**src/rtl/seg_fader.sv**
```systemverilog
// seg_fader: per-segment afterglow stage for the 7-segment snake generator.
//
// A segment that turns on goes to full brightness at once. A segment that
// turns off fades out one brightness step per decay tick. The brightness is
// driven onto the pad as a PWM pulse that starts at each PWM period wrap.
//
// Optional build macro:
//   SEG_FADER_GAMMA_EN - when defined, the duty is (lvl*lvl) >> LEVEL_W
//                        (square-law gamma). When undefined, the duty is
//                        linear in lvl and no multiplier is built.
//
// Parameters:
//   NSEG     number of segment lanes (7 segments plus DP)
//   LEVEL_W  brightness level width; PWM period is 2**LEVEL_W cycles
//   PRESC_W  decay prescaler width (minimum 4)
//
// Ports:
//   clk        clock
//   rst_n      asynchronous active-low reset
//   seg_in     raw active-high segment pattern, synchronous to clk
//   decay_sel  fade speed select; tick period is 2**(PRESC_W-3+decay_sel)
//   blank      forces all outputs off (levels keep evolving)
//   seg_out    registered, PWM-dimmed segment drive
module seg_fader #(
  parameter int NSEG    = 8,
  parameter int LEVEL_W = 4,
  parameter int PRESC_W = 20
) (
  input  logic            clk,
  input  logic            rst_n,
  input  logic [NSEG-1:0] seg_in,
  input  logic [1:0]      decay_sel,
  input  logic            blank,
  output logic [NSEG-1:0] seg_out
);

  localparam logic [LEVEL_W-1:0] LMAX = '1;
  // Wide enough to hold the largest tick exponent, PRESC_W itself.
  localparam int SH_W = $clog2(PRESC_W + 1);

  logic [LEVEL_W-1:0]            pwm_cnt;
  logic [PRESC_W-1:0]            presc;
  logic [SH_W-1:0]               tick_bits;
  logic [PRESC_W-1:0]            tick_mask;
  logic                          tick;
  logic [NSEG-1:0][LEVEL_W-1:0]  lvl;
  logic [NSEG-1:0][LEVEL_W-1:0]  duty;
  logic [NSEG-1:0]               seg_nxt;
`ifdef SEG_FADER_GAMMA_EN
  logic [2*LEVEL_W-1:0]          sq;
`endif

  always_ff @(posedge clk or negedge rst_n) begin
    if (!rst_n) begin
      pwm_cnt <= '0;
      presc   <= '0;
    end else begin
      pwm_cnt <= pwm_cnt + LEVEL_W'(1);
      presc   <= presc + PRESC_W'(1);
    end
  end

  // Tick when the low (PRESC_W-3+decay_sel) prescaler bits are all ones.
  // At decay_sel=3 the shift reaches PRESC_W, the shifted value becomes
  // zero and the mask covers the whole prescaler.
  always_comb begin
    tick_bits = SH_W'(PRESC_W - 3) + SH_W'(decay_sel);
    tick_mask = ~({PRESC_W{1'b1}} << tick_bits);
    tick      = &(presc | ~tick_mask);
  end

  // Load beats decay; decay saturates at zero.
  always_ff @(posedge clk or negedge rst_n) begin
    if (!rst_n) begin
      lvl <= '0;
    end else begin
      for (int i = 0; i < NSEG; i++) begin
        if (seg_in[i]) begin
          lvl[i] <= LMAX;
        end else if (tick && (lvl[i] != '0)) begin
          lvl[i] <= lvl[i] - LEVEL_W'(1);
        end
      end
    end
  end

  always_comb begin
    duty    = '0;
    seg_nxt = '0;
`ifdef SEG_FADER_GAMMA_EN
    sq      = '0;
`endif
    for (int i = 0; i < NSEG; i++) begin
`ifdef SEG_FADER_GAMMA_EN
      sq      = {{LEVEL_W{1'b0}}, lvl[i]} * {{LEVEL_W{1'b0}}, lvl[i]};
      duty[i] = LEVEL_W'(sq >> LEVEL_W);
`else
      duty[i] = lvl[i];
`endif
      // Full level bypasses the PWM so a lit segment has no gaps; without
      // the bypass duty 15 would still leave one dark cycle per period.
      if (blank) begin
        seg_nxt[i] = 1'b0;
      end else if (lvl[i] == LMAX) begin
        seg_nxt[i] = 1'b1;
      end else begin
        seg_nxt[i] = (pwm_cnt < duty[i]);
      end
    end
  end

  always_ff @(posedge clk or negedge rst_n) begin
    if (!rst_n) begin
      seg_out <= '0;
    end else begin
      seg_out <= seg_nxt;
    end
  end

endmodule
```
**config.mk**
```make
export PLATFORM = asap7
export DESIGN_NAME = seg_fader
export DESIGN_NICKNAME = d
export VERILOG_FILES = /design/src/rtl/seg_fader.sv
export SDC_FILE = /design/constraint.sdc
export NUM_CORES = 1
export LEC_CHECK = 0
export ABC_CLOCK_PERIOD_IN_PS = 580
export BUFFER_PORTS_ARGS = -buffer_cell BUFx4_ASAP7_75t_R
export CAP_MARGIN = 10
export CELL_PAD_IN_SITES_DETAIL_PLACEMENT = 1
export CELL_PAD_IN_SITES_GLOBAL_PLACEMENT = 2
export CORE_MARGIN = 1.5
export CORE_UTILIZATION = 30
export CORNER = WC
export DETAILED_ROUTE_END_ITERATION = 8
export PLACE_DENSITY = 0.63
export SLEW_MARGIN = 20
export SYNTH_ARGS = -nofsm -noshare
export SYNTH_HDL_FRONTEND = slang
export SYNTH_SLANG_ARGS = --single-unit
```
**constraint.sdc**
```tcl
# times in ps, capacitances in fF
create_clock -name clk -period 580 [get_ports clk]
set_input_delay 0 -clock clk [delete_from_list [all_inputs] [get_ports clk]]
set_output_delay 0 -clock clk [all_outputs]
set_load 2 [all_outputs]
```
# Word level (Yosys, flattened, before mapping)
# Cells that the tools add are included.
[classes]
reduce_logical = 25
n_mux = 32
n_shift = 1
bitwise_logic = 3
add_sub_neg = 11
eq_ne = 8
n_lt_le_gt_ge = 8
[ops]
columns = ["operator", "n"]
rows = [
  ["2-to-1 mux 4 bit", 16],
  ["NOT 20 bit", 2],
  ["equality test 4 bit, second input constant", 8],
  ["< comparator 4 bit", 8],
  ["nonzero test 4 bit", 8],
  ["subtractor 4 x 1 -> 4 bit, second input constant", 8],
  ["adder 20 x 1 -> 20 bit, second input constant", 1],
  ["OR 20 bit", 1],
  ["AND reduction 20 bit", 1],
  ["<< shifter 20 x 5 -> 20 bit, first input constant", 1],
  ["2-to-1 mux 1 bit", 16],
  ["nonzero test 2 bit", 8],
  ["logical AND 1 bit", 8],
  ["adder 5 x 2 -> 5 bit, first input constant", 1],
  ["adder 4 x 1 -> 4 bit, second input constant", 1],
]
[word_totals]
inputBits = 13
word_cells = 99
regBits = 64

# Logic depth before layout (Yosys ltp)
# Gate-level depths: netlist (run 1).
[logic_depth]
depth_word = 9
ltp_mapped = 8
mapped_depth_nobuf = 5

# Worst setup path after synthesis (run 1)
# Ideal clock, no wire load.
[synth_path]
kind = "reg-to-reg"
from = "register presc[0]"
to = "register lvl, in the netlist duty[30]"
stages_incl_launch_ff = 9
path_buffers = 3
path_slack_ps = 58.0
t_required_ps = 546.9
arrival_time_ps = 488.9
path_cell_list = "DFFASRHQNx1 > OR5x1 > BUFx3 > OR5x1 > BUFx6f > NOR3x2 > BUFx6f > AND5x2 > OR3x2"
[synth_via]
elab_chain_cells = 4
[synth_lines]
columns = ["item", "line_no", "text"]
rows = [
  ["start, declared", "42", "logic [PRESC_W-1:0] presc;"],
  ["start signal, assigned", "59", "presc <= presc + PRESC_W'(1);"],
  ["OR 20 bit", "69", "tick = &(presc | ~tick_mask);"],
  ["AND reduction 20 bit", "69", ""],
  ["logical AND 1 bit", "80", "end else if (tick && (lvl[i] != '0)) begin"],
  ["nonzero test 2 bit (no source line)", "n/a", ""],
  ["end signal, assigned by index", "81", "lvl[i] <= lvl[i] - LEVEL_W'(1);"],
  ["end, declared", "46", "logic [NSEG-1:0][LEVEL_W-1:0] lvl;"],
]
# Every way passes these cells.
# A chain may end at the register's enable or synchronous reset.

# Worst setup path after layout (run 1)
[layout_path]
from = "register presc[1]"
to = "register lvl, in the netlist duty[18]"
# Same word-level chain as after synthesis.

==> results.py, run 1 <==
metrics = {
    "outcome": {
        "status": "complete, no violations",
    },
    "synthesis": {
        "synthFlopType": "DFFASRHQNx1",
        "syn_area_per_cell_um2": 0.155,
        "yosysWarnings": 1,
        "syn_area_um2": 51.4,
        "synthCells": 331,
        "synthTopCellsByArea": "DFFASRHQNx1, XOR2x2, INVx1",
        "async_flop_share_pct": 100,
        "synth.most_common_cell": "DFFASRHQNx1",
        "ys_top_cells_by_count": "DFFASRHQNx1, INVx1, OR3x1",
        "yosysUniqueCellTypes": 35,
        "synth_top_area_share_pct": 47.2,
        "ys_ff_latch": 64,
        "yosysTopAreaCell": "DFFASRHQNx1",
        "ys_seq_area_share_pct": 47.2,
    },
    "clock_tree": {
        "clk_pin_slew_ps": 32,
        "clockBufferDepth": 2,
        "htreeDepth": 3,
        "insertion_delay_ps": 93,
        "clkSinkCount": 64,
        "numCtsBuffers": 9,
        "cts_tree": "built",
        "clk_root_buffer_cell": "BUFx4",
        "post-cts-setup-buffer-count": 0,
    },
    "place": {
        "place_congestion": 0.520,
        "detailed_place_hpwl_um": 720,
        "pre_cts_slack_ps": 53.1,
        "dpl_cell_area_um2": 58.4,
        "numPortBuffers": 20,
    },
    "worst_setup_path": {
        "r2r_end": "duty[18]$_DFFE_PN0P_",
        "rrSetupSlack_ps": 46,
        "reg2reg_from": "presc[1]$_DFF_PN0_",
        "criticalPathCategory": "reg -> reg",
        "cp.arrival_ps": 596,
        "cp_data_required_time_ps": 642,
        "r2r_cells": 6,
        "end_kind": "flip-flop",
        "crit_fanout": 12,
        "crit_path_start_kind": "flip-flop",
        "crit_start": "presc[1]$_DFF_PN0_",
    },
    "timing": {
        "hold_viol_final": 0,
        "min_period_ps": 534,
        "rsz0062_at_grt": "false",
        "tightest_slew_ps": 178,
        "fin_ws_ps": 45.7,
        "period_share_pct": 92.1,
        "slew_violations": 0,
        "fmax_ghz": 1.87,
        "finClkSkew_ps": 6.61,
        "fin_hold_ws_ps": 5.59,
        "relSlewSlack_pct": 44.3,
        "setup_tns_ps": 0,
        "setup_viol": 0,
    },
    "floorplan": {
        "fp.dieH_um": 16.1,
        "die-area_um2": 259,
        "io_pins": 21,
        "start_util_pct": 30.3,
        "num_rows": 48,
        "fp.dieW_um": 16.1,
        "core_um2": 169,
    },
    "route": {
        "vias_per_cell": 6.53,
        "detail_route.wl_per_cell_um": 1.91,
        "route.detailed.drc": 0,
        "first_pass_iters": 4,
        "final_antenna_net_count": 0,
        "wl_mm": 1.05,
        "first_iter_violations": 76,
        "routed-via-count": 3585,
    },
    "power": {
        "irDropWorstVdd_v": 0.000980,
        "power_density_nw_per_um2": 2910,
        "p_leak_uw": 0.647,
    },
    "layout": {
        "area_growth_pct": 21.7,
        "antenna_cells": 0,
        "drive_above_1_share_pct": 32.0,
        "final_util_pct": 36.9,
        "nets": 461,
        "seq_area_um2": 24.3,
        "design_area_um2": 62.6,
        "nFillCells": 979,
        "multiInputGateArea_um2": 23.6,
    },
    "hold_path": {
        "hp-class": "in -> reg",
        "holdPathStages": 5,
        "holdPathEnd": "duty[27]$_DFFE_PN0P_",
        "holdCritStartpoint": "seg_in[6]",
    },
    "global_route": {
        "grtUsagem3_pct": 10.2,
        "m2_usage_pct": 11.6,
        "grt_use_m4_pct": 1.38,
        "grt_busiest_layer": "M2",
        "grt_util_all_layers_pct": 5.20,
        "grt_max_degree": 45,
        "grt_pass1_wl_mm": 1.74,
        "grt_pass1_vias": 3435,
        "grt.overflow.total": 0,
    },
    "job": {
        "max_cap_violations": 0,
    },
}
-- critical path, cell delays in order (launching register included) --
cell and delay, ps:
DFFASRHQNx1 116, OR5x1 88, OR5x1 95, NOR3x2 48, BUFx3 62, AND5x2 66
OR3x2 27
-- final cells by class --
cell class,count,share of cell area (%)
Sequential cell,64,38.8
Multi-Input combinational cell,203,37.7
Timing Repair Buffer,57,7.71
Tap cell,96,4.47
Tie cell,64,4.47
Inverter,49,3.43
Clock buffer,16,3.40
-- metrics by stage --
stage | std cells | power, uW
after floorplan | 394 | 85.1
after global placement | 506 | 91.0
after detailed placement | 506 | 91.0
after CTS | 547 | 183
after global routing | 549 | 188
final | 549 | 182
-- cells by family after synthesis --
logic type,share of synthesized area [%]
flops,47.2
other cells,0.0851
fa+ha+maj,1.02
xor+xnor,4.68
simple gates,19.9
buf+inv,6.78
compound gates,20.3
-- state kept, by name (all words and copies together), names as in the netlist --
name     cells
duty        32
presc       20
seg_out      8
pwm_cnt      4
-- routing by layer --
metal / wire length, um / vias up
M1: - / 1347
M5: 31 / 0
M3: 537 / 102
M4: 44 / 27
M6: 0 / 0
M7: 0 / -
M2: 436 / 2109
-- worst max-delay path by stage --
stage	endpoint	slack (ps)	depth (start not counted)
final	duty[18]$_DFFE_PN0P_	46	6
after global placement	duty[18]$_DFFE_PN0P_	59	6
after floorplan	duty[30]$_DFFE_PN0P_	58	8
after detailed placement	duty[18]$_DFFE_PN0P_	53	6
after global routing	duty[18]$_DFFE_PN0P_	30	6
after CTS	duty[18]$_DFFE_PN0P_	46	6
-- power breakdown --
part           leakage, uW  total, uW  switching, uW  internal, uW
clock network       0.0384       90.8           37.3          53.5
registers            0.168       77.9          0.177          77.5
logic                0.441       13.4           7.89          5.02
-- timing repair --
action / 4_1_cts / 5_1_grt
hold endpoints to repair: 84 / 2
hold buffers: 25 / 2
setup endpoints to repair: 0 / 0
-- cells in the final DEF (no fill, tap or decap), types with 9 or more instances in the layout --
cell type	netlist	final
NAND2x1	13	13
BUFx2	8	36
OR3x1	21	21
BUFx4	0	29
AOI21x1	14	14
OR4x1	9	9
AND4x1	12	12
OA21x2	12	12
TIEHIx1	1	64
INVx1	49	49
DFFASRHQNx1	64	64
OAI21x1	16	16
XOR2x2	14	14
AO21x1	14	14
AND2x2	11	11
Note: power is estimated with default switching activity, not from simulation.
==> run 2: changes to the inputs <==
--- a/config.mk
+++ b/config.mk
@@ -5,7 +5,7 @@
 export SDC_FILE = /design/constraint.sdc
 export NUM_CORES = 1
 export LEC_CHECK = 0
-export ABC_CLOCK_PERIOD_IN_PS = 580
+export ABC_CLOCK_PERIOD_IN_PS = 690
 export BUFFER_PORTS_ARGS = -buffer_cell BUFx4_ASAP7_75t_R
 export CAP_MARGIN = 10
 export CELL_PAD_IN_SITES_DETAIL_PLACEMENT = 1
@@ -15,6 +15,7 @@
 export CORNER = WC
 export DETAILED_ROUTE_END_ITERATION = 8
 export PLACE_DENSITY = 0.63
+export SETUP_SLACK_MARGIN = 2.0
 export SLEW_MARGIN = 20
 export SYNTH_ARGS = -nofsm -noshare
 export SYNTH_HDL_FRONTEND = slang
==> constraint.sdc (replaced) <==
# times in ps, capacitances in fF
create_clock -name clk -period 690 [get_ports clk]
set_input_delay 0 -clock clk [delete_from_list [all_inputs] [get_ports clk]]
set_output_delay 0 -clock clk [all_outputs]
set_load 2 [all_outputs]
==> run 2 against run 1 <==
Against the previous run: highest routed layer unchanged; first-iteration DRC count grew 83%; total power shrank 21%; core utilization shrank 0.49 points.
==> results.py, run 2 (same netlist as run 1, synthesis figures left out) <==
metrics = {
    "outcome": {
        "status": "complete, no violations",
    },
    "layout": {
        "drive_above_1_share_pct": 30.8,
        "nFillCells": 981,
        "seq_area_um2": 24.3,
        "area_growth_pct": 20.1,
        "antenna_cells": 0,
        "multiInputGateArea_um2": 23.6,
        "largest_register_ffs": 32,
        "mostFrequentLayoutCells": "DFFASRHQNx1, TIEHIx1, INVx1",
        "nets": 453,
    },
    "timing": {
        "relSlewSlack_pct": 41.8,
        "rsz0062_at_grt": "false",
        "tightest_slew_ps": 186,
        "setup_tns_ps": 0,
        "slew_violations": 0,
        "period_share_pct": 86.5,
        "fin_hold_ws_ps": 4.85,
        "fmax_ghz": 1.68,
        "finClkSkew_ps": 5.92,
        "fin_ws_ps": 93.4,
        "hold_viol_final": 0,
        "setup_viol": 0,
        "min_period_ps": 597,
    },
    "worst_setup_path": {
        "cp.arrival_ps": 658,
        "cp_data_required_time_ps": 752,
        "crit_fanout": 17,
        "criticalPathCategory": "reg -> reg",
        "crit_path_start_kind": "flip-flop",
        "end_kind": "flip-flop",
    },
    "global_route": {
        "grt_pass1_vias": 3409,
        "grt_max_degree": 65,
        "grt.overflow.total": 0,
        "grt_util_all_layers_pct": 5.16,
        "grt_pass1_wl_mm": 1.70,
    },
    "hold_path": {
        "hp-class": "in -> reg",
    },
    "floorplan": {
        "fp.dieH_um": 16.1,
        "io_pins": 21,
        "fp.dieW_um": 16.1,
        "start_util_pct": 30.3,
        "core_um2": 169,
        "die-area_um2": 259,
        "num_rows": 48,
    },
    "power": {
        "irDropWorstVdd_v": 0.000763,
        "p_leak_uw": 0.630,
        "power.total_uw": 144,
        "power_density_nw_per_um2": 2330,
    },
    "clock_tree": {
        "clockBufferDepth": 2,
        "clk_pin_slew_ps": 34,
        "cts_tree": "built",
        "clk_root_buffer_cell": "BUFx4",
        "hold_buffers": 25,
        "insertion_delay_ps": 92,
        "htreeDepth": 3,
        "numCtsBuffers": 9,
        "post-cts-setup-buffer-count": 0,
        "clkSinkCount": 64,
    },
    "place": {
        "numPortBuffers": 20,
        "pre_cts_slack_ps": 102,
        "detailed_place_hpwl_um": 711,
        "place_congestion": 0.529,
    },
    "route": {
        "highest_layer": "M5",
        "vias_per_cell": 6.46,
        "route.detailed.drc": 0,
        "routed-via-count": 3497,
        "first_iter_violations": 139,
        "wl_m2_um": 437,
        "detail_route.wl_per_cell_um": 1.92,
        "final_antenna_net_count": 0,
        "first_pass_iters": 4,
        "m4_length_um": 51,
        "m3_length_um": 521,
        "wl_mm": 1.04,
    },
    "job": {
        "max_cap_violations": 0,
    },
}
## run 2: cell count changes in the layout (fill, tap and decap cells not counted), sizes merged
cell | before | now
INV | 49 | 52
BUF | 73 | 62
## run 2: power breakdown
part	switching, uW	internal, uW	leakage, uW
Clock	32.6	34.4	0.0318
Sequential	0.150	65.2	0.168
Combinational	6.49	4.09	0.431
Total	39.2	104	0.630
## run 2: cell type report
cell class	count	area share, %
Clock buffer	13	2.55
Tap cell	96	4.53
Multi-Input combinational cell	203	38.2
Sequential cell	64	39.3
Timing Repair Buffer	49	6.94
Inverter	49	3.47
Clock inverter	3	0.425
Tie cell	64	4.53
## run 2: stage by stage
step,cell area (um2),cells,util (%)
floorplan,54.2,394,-
global placement,58.0,500,34.2
detailed placement,58.0,500,34.2
CTS,61.7,541,36.4
global route,61.7,541,36.4
finish,61.7,541,36.4
## run 2: path summary, 6_finish.rpt
kind,endpoint,cells past startpoint,slack (ps),start
worst min-delay path,duty[15]$_DFFE_PN0P_,5,5,seg_in[3]
worst min register to register,presc[0]$_DFF_PN0_,0,96,presc[0]$_DFF_PN0_
min in group asynchronous,seg_out[3]$_DFF_PN0_,5,18,rst_n
max in group asynchronous,duty[5]$_DFFE_PN0P_,5,612,rst_n
worst max register to register,duty[25]$_DFFE_PN0P_,6,93,presc[0]$_DFF_PN0_
worst max-delay path,duty[25]$_DFFE_PN0P_,6,93,presc[0]$_DFF_PN0_
## run 2: layer usage
layer,track usage [%],vias up
M1,-,1331
M2,11.6,2033
M3,10.3,108
M4,1.23,25
M5,2.03,0
M6,0,0
M7,0,-
## run 2: critical path: stages (launching register included)
cell and delay (ps):
DFFASRHQNx1 121, OR5x1 88, OR5x1 116, NOR3x2 79, BUFx2 79, AND4x1 53
OR3x2 26
==> run 3: changes to the inputs <==
--- a/config.mk
+++ b/config.mk
@@ -15,6 +15,7 @@
 export CORNER = WC
 export DETAILED_ROUTE_END_ITERATION = 8
 export PLACE_DENSITY = 0.63
+export RECOVER_POWER = 100
 export SETUP_SLACK_MARGIN = 2.0
 export SLEW_MARGIN = 20
 export SYNTH_ARGS = -nofsm -noshare
==> run 3 against run 2 <==
Against the previous run: the run now ends with slew limit unresolved; global-route usage did not move; cell count stayed put; combinational power is essentially flat; critical path type unchanged.
==> results.py, run 3 (same netlist as run 1, synthesis figures left out) <==
metrics = {
    "outcome": {
        "status": "complete, but fails checks",
        "violations": "slew limit",
    },
    "place": {
        "detailed_place_hpwl_um": 711,
        "numPortBuffers": 20,
        "place_congestion": 0.529,
    },
    "floorplan": {
        "start_util_pct": 30.3,
        "num_rows": 48,
        "die-area_um2": 259,
        "fp.dieW_um": 16.1,
        "core_um2": 169,
        "fp.dieH_um": 16.1,
        "io_pins": 21,
    },
    "global_route": {
        "grt.overflow.total": 0,
        "grt_pass1_wl_mm": 1.70,
        "grt_max_degree": 65,
        "grt_util_all_layers_pct": 5.16,
        "grt_pass1_vias": 3409,
    },
    "worst_setup_path": {
        "cp_slowest_cell": "DFFASRHQNx1",
        "cp_data_required_time_ps": 754,
        "cp.arrival_ps": 657,
        "crit_path_start_kind": "flip-flop",
        "rrSetupSlack_ps": 97,
        "cp_slowest_stage_delay_ps": 121,
        "criticalPathCategory": "reg -> reg",
        "end_kind": "flip-flop",
        "path_cells": "OR5x1, OR5x1, NOR3x2, BUFx2, AND4x1, OR3x2",
        "crit_fanout": 17,
        "cp_common_cell": "OR5x1",
    },
    "clock_tree": {
        "clk_root_buffer_cell": "BUFx4",
        "insertion_delay_ps": 92,
        "clk_pin_slew_ps": 34,
        "cts_tree": "built",
        "clkSinkCount": 64,
        "numCtsBuffers": 9,
        "htreeDepth": 3,
        "clockBufferDepth": 2,
    },
    "layout": {
        "antenna_cells": 0,
        "drive_above_1_share_pct": 30.8,
        "area_growth_pct": 19.7,
        "largest_register_ffs": 32,
        "final_util_pct": 36.3,
        "nets": 453,
        "mostFrequentLayoutCells": "DFFASRHQNx1, TIEHIx1, INVx1",
    },
    "power": {
        "p_leak_uw": 0.625,
        "power_density_nw_per_um2": 2340,
        "irDropWorstVdd_v": 0.000764,
    },
    "hold_path": {
        "hp-class": "in -> reg",
    },
    "timing": {
        "tightest_slew_ps": 450,
        "relSlewSlack_pct": -40.8,
        "slew_violations": 65,
        "rsz0062_at_grt": "false",
        "fin_hold_ws_ps": 4.77,
        "period_share_pct": 85.9,
        "setup_viol": 0,
        "fmax_ghz": 1.69,
        "hold_viol_final": 0,
        "min_period_ps": 593,
        "finClkSkew_ps": 5.83,
        "setup_tns_ps": 0,
    },
    "route": {
        "final_antenna_net_count": 0,
        "first_pass_iters": 4,
        "route.detailed.drc": 0,
        "detail_route.wl_per_cell_um": 1.93,
        "m4_length_um": 49,
        "routed-via-count": 3533,
        "vias_per_cell": 6.53,
        "wl_mm": 1.04,
        "m3_length_um": 524,
        "first_iter_violations": 135,
        "wl_m2_um": 441,
    },
    "job": {
        "max_cap_violations": 0,
    },
}
-- run 3: cell count changes in the layout (fill, tap and decap cells not counted) --
| cell | previous run | this run |
|---|---|---|
| BUFx2 | 27 | 30 |
| BUFx3 | 2 | 0 |
| BUFx8 | 2 | 1 |
| OR2x4 | 0 | 1 |
| OR2x6 | 1 | 0 |
-- run 3: path summary, 6_finish.rpt --
kind,from,endpoint,cells after the start
worst max register to register,presc[0]$_DFF_PN0_,duty[6]$_DFFE_PN0P_,6
worst min register to register,presc[0]$_DFF_PN0_,presc[0]$_DFF_PN0_,0
worst min-delay path,seg_in[3],duty[15]$_DFFE_PN0P_,5
min in group asynchronous,rst_n,duty[12]$_DFFE_PN0P_,5
max in group asynchronous,rst_n,duty[5]$_DFFE_PN0P_,5
worst max-delay path,presc[0]$_DFF_PN0_,duty[6]$_DFFE_PN0P_,6
-- run 3: power breakdown --
| group | switching [uW] | internal [uW] |
|---|---|---|
| clock network | 32.7 | 34.4 |
| logic | 6.49 | 3.95 |
| registers | 0.150 | 65.3 |
| total | 39.4 | 104 |
-- run 3: per-layer routing --
metal	vias to the layer above	track usage (%)	part of all wire, %
M1	1331	-	-
M2	2083	11.6	42
M3	94	10.3	50
M4	25	1.23	4.7
M5	0	2.03	2.7
M6	0	0	0
M7	-	0	0
-- run 3: critical path: cells and delay by family (launching register included) --
family / cells / cell delay [ps]
buffers and inverters: 1 / 78
DFF: 1 / 121
and+or+nand+nor: 5 / 359
-- run 3: cell type report --
cell class	instances	area (um2)
fill	983	108
sequential	64	24.3
multi-input combinational	203	23.5
timing repair buffer	49	4.16
tap	96	2.80
tie	64	2.80
inverter	49	2.14
clock buffer	13	1.57
clock inverter	3	0.262
-- run 3: per-stage QoR --
step / worst slack, ps / std cells / instance area, um2 / total power [uW]
6_report: 96.9 / 541 / 61.5 / 144
5_1_grt: 77.0 / 541 / 61.5 / 149
4_1_cts: 95.1 / 541 / 61.7 / 145
3_5_place_dp: 102 / 500 / 58.0 / 76.5
3_3_place_gp: 110 / 500 / 58.0 / 76.5
2_1_floorplan: 168 / 394 / 54.2 / 71.7
-- run 3: what timing repair did --
action	CTS	global route
endpoints found under the hold margin	104	0
setup buffers	0	0
hold buffers	25	0
